==> src/rtl/blob_stream_tx.sv <==
// Blob stream transmitter: reads one blob from a synchronous feature-map RAM and
// streams it downstream, using a credit-controlled skid FIFO to hide read latency.
module blob_stream_tx #(
   parameter int unsigned DW         = 64,
   parameter int unsigned BEATS      = 1024,
   parameter int unsigned ADDR_W     = 10,
   parameter int unsigned RD_LATENCY = 2,
   parameter int unsigned FIFO_DEPTH = 4
) (
   input  logic              clk,
   input  logic              rst,
   input  logic              start,
   input  logic [ADDR_W-1:0] base_addr,
   output logic              busy,
   output logic              done,
   output logic              mem_rd_en,
   output logic [ADDR_W-1:0] mem_rd_addr,
   input  logic [DW-1:0]     mem_rd_data,
   input  logic              blob_dout_rdy,
   output logic              blob_dout_en,
   output logic              blob_dout_eop,
   output logic [DW-1:0]     blob_dout
);

   localparam int unsigned CNT_W = $clog2(BEATS + 1);
   localparam int unsigned PTR_W = (FIFO_DEPTH > 1) ? $clog2(FIFO_DEPTH) : 1;
   localparam int unsigned FC_W  = $clog2(FIFO_DEPTH + 1);
   localparam int unsigned IF_W  = $clog2(RD_LATENCY + 1);
   localparam int unsigned CR_W  = $clog2(FIFO_DEPTH + RD_LATENCY + 1);

   typedef enum logic [1:0] {S_IDLE, S_RUN, S_DRAIN, S_DONE} state_t;

   state_t                state, state_nxt;
   logic [ADDR_W-1:0]     base_q;
   logic [CNT_W-1:0]      rd_cnt, tx_cnt;
   logic [RD_LATENCY-1:0] vld_pipe;
   logic [IF_W-1:0]       inflight;
   logic [DW-1:0]         fifo_mem [FIFO_DEPTH];
   logic [PTR_W-1:0]      wr_ptr, rd_ptr;
   logic [FC_W-1:0]       fifo_cnt;
   logic [CR_W-1:0]       credit_used;
   logic                  start_acc, rd_fire, push, pop, last_tx;

   function automatic logic [PTR_W-1:0] ptr_inc(input logic [PTR_W-1:0] p);
      return (p == PTR_W'(FIFO_DEPTH - 1)) ? '0 : p + 1'b1;
   endfunction

   assign push        = vld_pipe[RD_LATENCY-1];
   assign start_acc   = (state == S_IDLE) && start;
   assign last_tx     = (tx_cnt == CNT_W'(BEATS - 1));
   // A pop this cycle frees a slot that the read issued now may rely on.
   assign credit_used = CR_W'(inflight) + CR_W'(fifo_cnt) - CR_W'(pop);

   // Next-state and output decode
   always_comb begin
      state_nxt     = state;
      busy          = 1'b0;
      done          = 1'b0;
      rd_fire       = 1'b0;
      pop           = 1'b0;
      mem_rd_en     = 1'b0;
      mem_rd_addr   = '0;
      blob_dout_en  = 1'b0;
      blob_dout_eop = 1'b0;
      blob_dout     = '0;

      if ((state == S_RUN || state == S_DRAIN) && blob_dout_rdy && (fifo_cnt != '0))
         pop = 1'b1;

      case (state)
         S_IDLE: begin
            if (start)
               state_nxt = S_RUN;
         end
         S_RUN: begin
            busy    = 1'b1;
            rd_fire = (rd_cnt < CNT_W'(BEATS)) && (credit_used < CR_W'(FIFO_DEPTH));
            if (rd_fire && (rd_cnt == CNT_W'(BEATS - 1)))
               state_nxt = S_DRAIN;
         end
         S_DRAIN: begin
            busy = 1'b1;
            if (pop && last_tx)
               state_nxt = S_DONE;
         end
         S_DONE: begin
            done      = 1'b1;
            state_nxt = S_IDLE;
         end
         default: state_nxt = S_IDLE;
      endcase

      mem_rd_en = rd_fire;
      if (rd_fire)
         mem_rd_addr = base_q + ADDR_W'(rd_cnt);
      blob_dout_en  = pop;
      blob_dout_eop = pop && last_tx;
      if (pop)
         blob_dout = fifo_mem[rd_ptr];
   end

   // State, counters, read-valid pipe and FIFO bookkeeping
   always_ff @(posedge clk) begin
      if (rst) begin
         state    <= S_IDLE;
         base_q   <= '0;
         rd_cnt   <= '0;
         tx_cnt   <= '0;
         vld_pipe <= '0;
         inflight <= '0;
         wr_ptr   <= '0;
         rd_ptr   <= '0;
         fifo_cnt <= '0;
      end else begin
         state    <= state_nxt;
         vld_pipe <= RD_LATENCY'({vld_pipe, rd_fire});
         inflight <= inflight + IF_W'(rd_fire) - IF_W'(push);
         fifo_cnt <= fifo_cnt + FC_W'(push) - FC_W'(pop);
         if (push)
            wr_ptr <= ptr_inc(wr_ptr);
         if (pop)
            rd_ptr <= ptr_inc(rd_ptr);
         if (start_acc) begin
            base_q <= base_addr;
            rd_cnt <= '0;
            tx_cnt <= '0;
         end else begin
            if (rd_fire)
               rd_cnt <= rd_cnt + 1'b1;
            if (pop)
               tx_cnt <= tx_cnt + 1'b1;
         end
      end
   end

   // Skid FIFO storage; contents are don't-care until pushed
   always_ff @(posedge clk) begin
      if (push)
         fifo_mem[wr_ptr] <= mem_rd_data;
   end

endmodule

==> config.mk <==
export PLATFORM = ihp-sg13g2
export DESIGN_NAME = blob_stream_tx
export DESIGN_NICKNAME = d
export VERILOG_FILES = /design/src/rtl/blob_stream_tx.sv
export SDC_FILE = /design/constraint.sdc
export NUM_CORES = 1
export LEC_CHECK = 0
export ABC_CLOCK_PERIOD_IN_PS = 2800
export BUFFER_PORTS_ARGS = -buffer_cell sg13g2_buf_2
export CAP_MARGIN = 10
export CORE_AREA = 22 22 277 280
export CTS_CLUSTER_SIZE = 6
export DETAILED_ROUTE_END_ITERATION = 7
export DIE_AREA = 0 0 299 302
export PLACE_DENSITY_LB_ADDON = 0.3
export SLEW_MARGIN = 20
export SYNTH_ARGS = -nofsm -noshare
export SYNTH_HDL_FRONTEND = slang
export SYNTH_SLANG_ARGS = --single-unit
==> constraint.sdc <==
create_clock -name clk -period 2.8 [get_ports clk]
set_clock_uncertainty 0.1 [all_clocks]
set_input_delay 0.84 -clock clk [delete_from_list [all_inputs] [get_ports clk]]
set_output_delay 0.84 -clock clk [all_outputs]
set_load 0.005 [all_outputs]
==> impl_results.md, run 1 <==
* Post-layout net count at 1659
* Slew Limit Fails at 0
* Area Overhead vs Synth at 25.9%
* Post-layout min period at 2.71 ns
* Maximum single-stage delay on the critical path at 0.15 ns
* Core ar. at 65500 um^2
* ANT cells at 0
* Fin worst setup slack at 0.0891 ns
* Critical Path AT at 1.77 ns
* Worst-skew pair later-pin latency at 0.33 ns
* WS Path Type: in2out
* Max-Cap Viols at 0
* Crit path max-delay cell type: nand4_1
* Via count at 8769
* Dpl ws at 0.0593 ns
* Layout Utilization at 49.5%
* Final hold viol count at 0
* Yosys Warn Count at 1
* Critical path data required time at 1.86 ns
* Fillers at 3566
* CP Launch Type: input port
* Max Freq at 369 MHz
* Synth unique cells at 32
* Die H at 302 um
* CTS buffer count at 60
* HPWL after DPL at 34.2 mm
* Clock buffer depth at 3
* Cell Pwr Density at 393 nW/um^2
* RSZ-0062 raised after global routing: no
* Port buffer count at 156
* CTS clk-pin slew, worst paths at 0.02 ns
* Total gr overflow at 0
* GRT Overall Usage at 6.64%
* Max-fanout violation count at 0
* Site Rows at 68
* Status: complete, no violations
* Die Width at 299 um
* DRC at 0
* Syn Inst Count at 1035
* Mean Syn Cell Area at 24.9 um^2
* Reg area at 14800 um^2
* Leakage Power at 2.30 uW
* First-pass GRT wire length at 70.6 mm
* Crit path max fanout at 8
* DRT antenna net count at 0
* H-tree depth at 3
* Root Buffer: buf_8
* Finish-stage setup viols at 0
* Clk sinks at 303
* DRT iter0 DRCs at 297
* Tcrit/Tclk final at 96.8%
* DR pass1 iterations at 4
* Top_reg_cell synth: dfrbpq_1
* Wire per inst at 28.7 um
* Metal4 WL at 136 um
* Die area at 90300 um^2
* Synthesized area at 25700 um^2
* CTS tree: done
* Share of cells above drive strength 1 at 15.8%
* Via-to-Cell Ratio at 5.53
* Critical Path, Cell by Cell: buf_2 -> nand3_1 -> nand3_1 -> nand4_1 -> buf_4 -> buf_1 -> nor2_1 -> mux2_1 -> buf_2
* Initial Utilization at 39.3%
* Max_slew headroom at 76.5%
* Well Taps at 0
* Number of synthesized register bits at 303
* Post-synthesis sequential area ratio at 57.7%
* WL Metal3 at 21.8 mm
* Total Wirelength at 45.6 mm
* Initial antenna violation count at 0
* CP endpoint kind: output pin
* Worst-Margin Slew at 0.588 ns
* Largest net degree at the start of global routing at 9
* Worst vdd ir at 0.0104 V
* Vias in the first global route at 9985
* Area of the multi-input gates at 10200 um^2
* I/O pin total at 157
* Hold WC Path Type: reg2reg
* Setup TNS at 0 ns
* GPL Wtd Cong at 0.508
* Metal2 Routed Length at 23.7 mm
placed cells by master, fill, tap and decap left out, drive strengths merged, types with 2 or more instances in the layout:
cell type  count
a21o           2
a21oi         25
a22oi          3
and2          77
and4           2
buf          324
dfrbpq       303
inv           11
mux2         265
mux4          64
nand2         40
nand2b         6
nand3          9
nand3b         3
nand4          8
nor2          54
nor2b          6
nor3          11
nor4           4
o21ai         12
or2            8
or3            7
tiehi        303
xnor2         26
xor2          10
registers in the layout, summed over array words and instances, names as in the netlist, named ones only:
name      flops
base_q       10
inflight      2
rd_cnt       11
fifo_cnt      3
tx_cnt       11
state         2
rd_ptr        2
wr_ptr        2
fifo_mem    256
vld_pipe      2
final timing paths:
kind,startpoint,cells after the start,slack [ns],endpoint
min reg2reg,vld_pipe[0],1,0.16,vld_pipe[1]
max,blob_dout_rdy,9,0.09,mem_rd_addr[7]
min,vld_pipe[0],1,0.16,vld_pipe[1]
max reg2reg,state[1],10,0.73,rd_cnt[5]
repair_timing:
item / in CTS / in global routing
setup buffers: 0 / 2
resized for setup: 0 / 1
setup endpoints to repair: 0 / 8
hold buffers: 0 / 0
Yosys cell counts, types with 2 or more instances:
master      n  area [um^2]
nor3_1     11         99.8
and2_1     77          699
nand2_1    40          290
nand4_1     8         87.1
mux4_1     64         2440
or2_1       8         72.6
inv_1      10         54.4
a21oi_1    24          218
o21ai_1    12          109
xnor2_1    26          377
nor4_1      3         32.7
buf_1      69          501
and4_1      2         29.0
buf_2       5         45.4
nand2b_1    6         54.4
buf_4       2         29.0
a22oi_1     3         32.5
nand3_1     9         81.6
dfrbpq_1  303        14800
nor2b_1     6         54.4
nand3b_1    3         38.1
nor2_1     54          392
xor2_1     10          145
or3_1       7         88.9
a21o_1      2         25.4
mux2_1    265         4810
per-layer routing:
| layer | part of all wire, % | vias to the layer above | track usage, % |
|---|---|---|---|
| Metal1 | - | 4792 | - |
| Metal2 | 52 | 3943 | 15.3 |
| Metal3 | 48 | 34 | 11.6 |
| Metal4 | 0.30 | 0 | 0.00482 |
| Metal5 | 0 | - | 0 |
worst max-delay path, delay by kind of cell:
family / cells / cell delay, ns
buf+inv: 4 / 0.37
mux: 1 / 0.10
simple gates: 4 / 0.46
final cells by class:
type,count,share of cell area (%)
Multi-Input combinational cell,644,31.6
Timing Repair Buffer,258,7.02
Clock buffer,66,8.57
Sequential cell,303,45.8
Inverter,11,0.190
Tie cell,303,6.79
logic make-up (layout without fill, tap and decap cells):
group	Yosys count	in the layout	synth area share (%)
muxes	329	329	28.2
buffers and inverters	87	335	2.48
and+or+nand+nor	236	236	7.98
other	1	303	0.0282
DFF	303	303	57.7
AOI/OAI and AO/OA	43	43	1.61
xor gates and xnor gates	36	36	2.03
metrics by stage:
stage | instances | hold WS (ns) | total power (uW) | area [um^2]
4_1_cts | 1583 | 0.169 | 12800 | 32400
3_5_place_dp | 1517 | 0.157 | 8220 | 29600
5_1_grt | 1585 | 0.180 | 13100 | 32400
6_report | 1585 | 0.163 | 12700 | 32400
3_3_place_gp | 1517 | 0.153 | 8190 | 29600
2_1_floorplan | 1337 | 0.146 | 7860 | 27900
report_power, final:
| part | internal, uW | switching, uW |
|---|---|---|
| clock | 3140 | 1420 |
| combinational | 804 | 438 |
| sequential | 6710 | 238 |
(Power assumes the default switching activity.)
==> inputs of run 2 (changes only) <==
Settings changed: ABC_CLOCK_PERIOD_IN_PS 2800 to 3200.
Clock period 2.8 ns to 3.2 ns, I/O delays scaled along.
==> run 2 against run 1 <==
  * Sequential share of layout area increased by 0.19 points
  * Critical endpoint is now mem_rd_addr[4]
  * Die area unchanged
  * Utilization decreased by 0.20 points
  * Largest cell class unchanged
  * Worst setup slack better by 0.11 ns
  * Critical path depth decreased by 1
  * First-iteration DRC count is 18% lower
  * Register-to-register slack gained 0.39 ns
  * Hold slack worse by 0.0026 ns
==> impl_results.md, run 2 (same netlist as run 1, synthesis figures left out) <==
* Status: complete, no violations
* Worst-Margin Slew at 0.495 ns
* Layout Utilization at 49.3%
* WHS Endpoint: vld_pipe[1]
* First-pass GRT wire length at 69.6 mm
* Wire per inst at 28.9 um
* CTS tree: done
* Final hold viol count at 0
* Max-Cap Viols at 0
* Largest register FFs at 256
* FF-to-FF setup slack at 1.12 ns
* Largest net degree at the start of global routing at 9
* Vias in the first global route at 9893
* Initial Utilization at 39.3%
* Worst-skew pair later-pin latency at 0.34 ns
* Via count at 8774
* Setup Fix Bufs, Post-CTS at 0
* DRT iter0 DRCs at 245
* Post-layout net count at 1654
* Finish-stage setup viols at 0
* Biggest register: fifo_mem
* Via-to-Cell Ratio at 5.55
* DRT antenna net count at 0
* Most frequent cells in the layout: 303 x dfrbpq_1, 303 x tiehi, 265 x mux2_1
* Leakage Power at 2.31 uW
* Share of cells above drive strength 1 at 14.8%
* Initial antenna violation count at 0
* Critical path data required time at 2.14 ns
* GRT Overall Usage at 6.62%
* Max_slew headroom at 80.2%
* Cell Pwr Density at 345 nW/um^2
* HP Start: vld_pipe[0]
* Die Width at 299 um
* Clock buffer depth at 3
* Slew Limit Fails at 0
* CTS clk-pin slew, worst paths at 0.02 ns
* Critical Path AT at 1.94 ns
* Biggest regs: fifo_mem (256), rd_cnt (11), tx_cnt (11)
* Port buffer count at 156
* Post-layout min period at 3.00 ns
* Dpl ws at 0.165 ns
* Root Buffer: buf_8
* Max Freq at 333 MHz
* Core ar. at 65500 um^2
* Post-cts resize count at 0
* Worst vdd ir at 0.00593 V
* WHS Path Cells at 1
* Area Overhead vs Synth at 25.4%
* Total gr overflow at 0
* Hold WC Path Type: reg2reg
* DRC at 0
* I/O pin total at 157
* Reg2Reg Capture Point: rd_cnt[9]
* WS Path Type: in2out
* Setup TNS at 0 ns
* Crit path max fanout at 8
* Total power at 11100 uW
* Fin worst setup slack at 0.195 ns
* Well Taps at 0
* GPL Wtd Cong at 0.506
* Die area at 90300 um^2
* Site Rows at 68
* HPWL after DPL at 34.3 mm
* Total Wirelength at 45.7 mm
* Die H at 302 um
* Tcrit/Tclk final at 93.9%
* Worst r2r path cells at 10
* Clk sinks at 303
* Worst Setup SP: blob_dout_rdy
* CP Launch Type: input port
* RR Startpoint: state[1]
* ANT cells at 0
* Post-CTS Hold Fix Bufs at 0
* Hold_ws at 0.161 ns
* CTS buffer count at 60
* CP endpoint kind: output pin
* RSZ-0062 raised after global routing: no
* H-tree depth at 3
* Max-fanout violation count at 0
* DR pass1 iterations at 4
-- run 2: changes by cell type in the layout (fill, tap and decap cells not counted) --
| cell | previous run | this run |
|---|---|---|
| buf_1 | 78 | 88 |
| buf_2 | 171 | 164 |
| buf_4 | 6 | 0 |
| buf_8 | 13 | 11 |
| a21oi_1 | 23 | 24 |
| a21oi_2 | 2 | 1 |
-- run 2: per-layer routing --
metal | global-route usage (%) | wire length [um] | up-vias
Metal3 | 11.7 | 21900 | 37
Metal5 | 0 | 0 | -
Metal2 | 15.2 | 23600 | 3951
Metal1 | - | - | 4786
Metal4 | 0 | 166 | 0
-- run 2: area by class of cell --
class                           count  area, um^2
Multi-Input combinational cell    644       10200
Clock buffer                       66        2780
Timing Repair Buffer              253        2150
Fill cell                        3555       33200
Inverter                           11        61.7
Sequential cell                   303       14800
Tie cell                          303        2200
-- run 2: critical path: stages --
cell,delay [ns]
buf_2,0.06
nand3_1,0.13
nand3_1,0.10
nand4_1,0.15
buf_1,0.18
buf_1,0.14
nor3_1,0.12
buf_2,0.10
-- run 2: per-stage QoR --
step,instance area (um^2),cells
4_1_cts,32300,1580
5_1_grt,32300,1580
3_5_place_dp,29500,1514
6_report,32300,1580
3_3_place_gp,29500,1514
2_1_floorplan,27900,1337
-- run 2: power by group --
part           internal, uW  switching, uW  total, uW
logic                   698            370       1070
clock network          2750           1250       3990
registers              5870            206       6080
-- run 2: worst max path at each step --
stage                                end  slack, ns  depth (start not counted)
after floorplan           mem_rd_addr[8]       0.34                          9
after global placement     blob_dout[56]       0.21                          8
after detailed placement   blob_dout[56]       0.16                          8
after CTS                  blob_dout[56]       0.16                          8
after global routing      mem_rd_addr[7]       0.08                          9
final                     mem_rd_addr[4]       0.20                          8
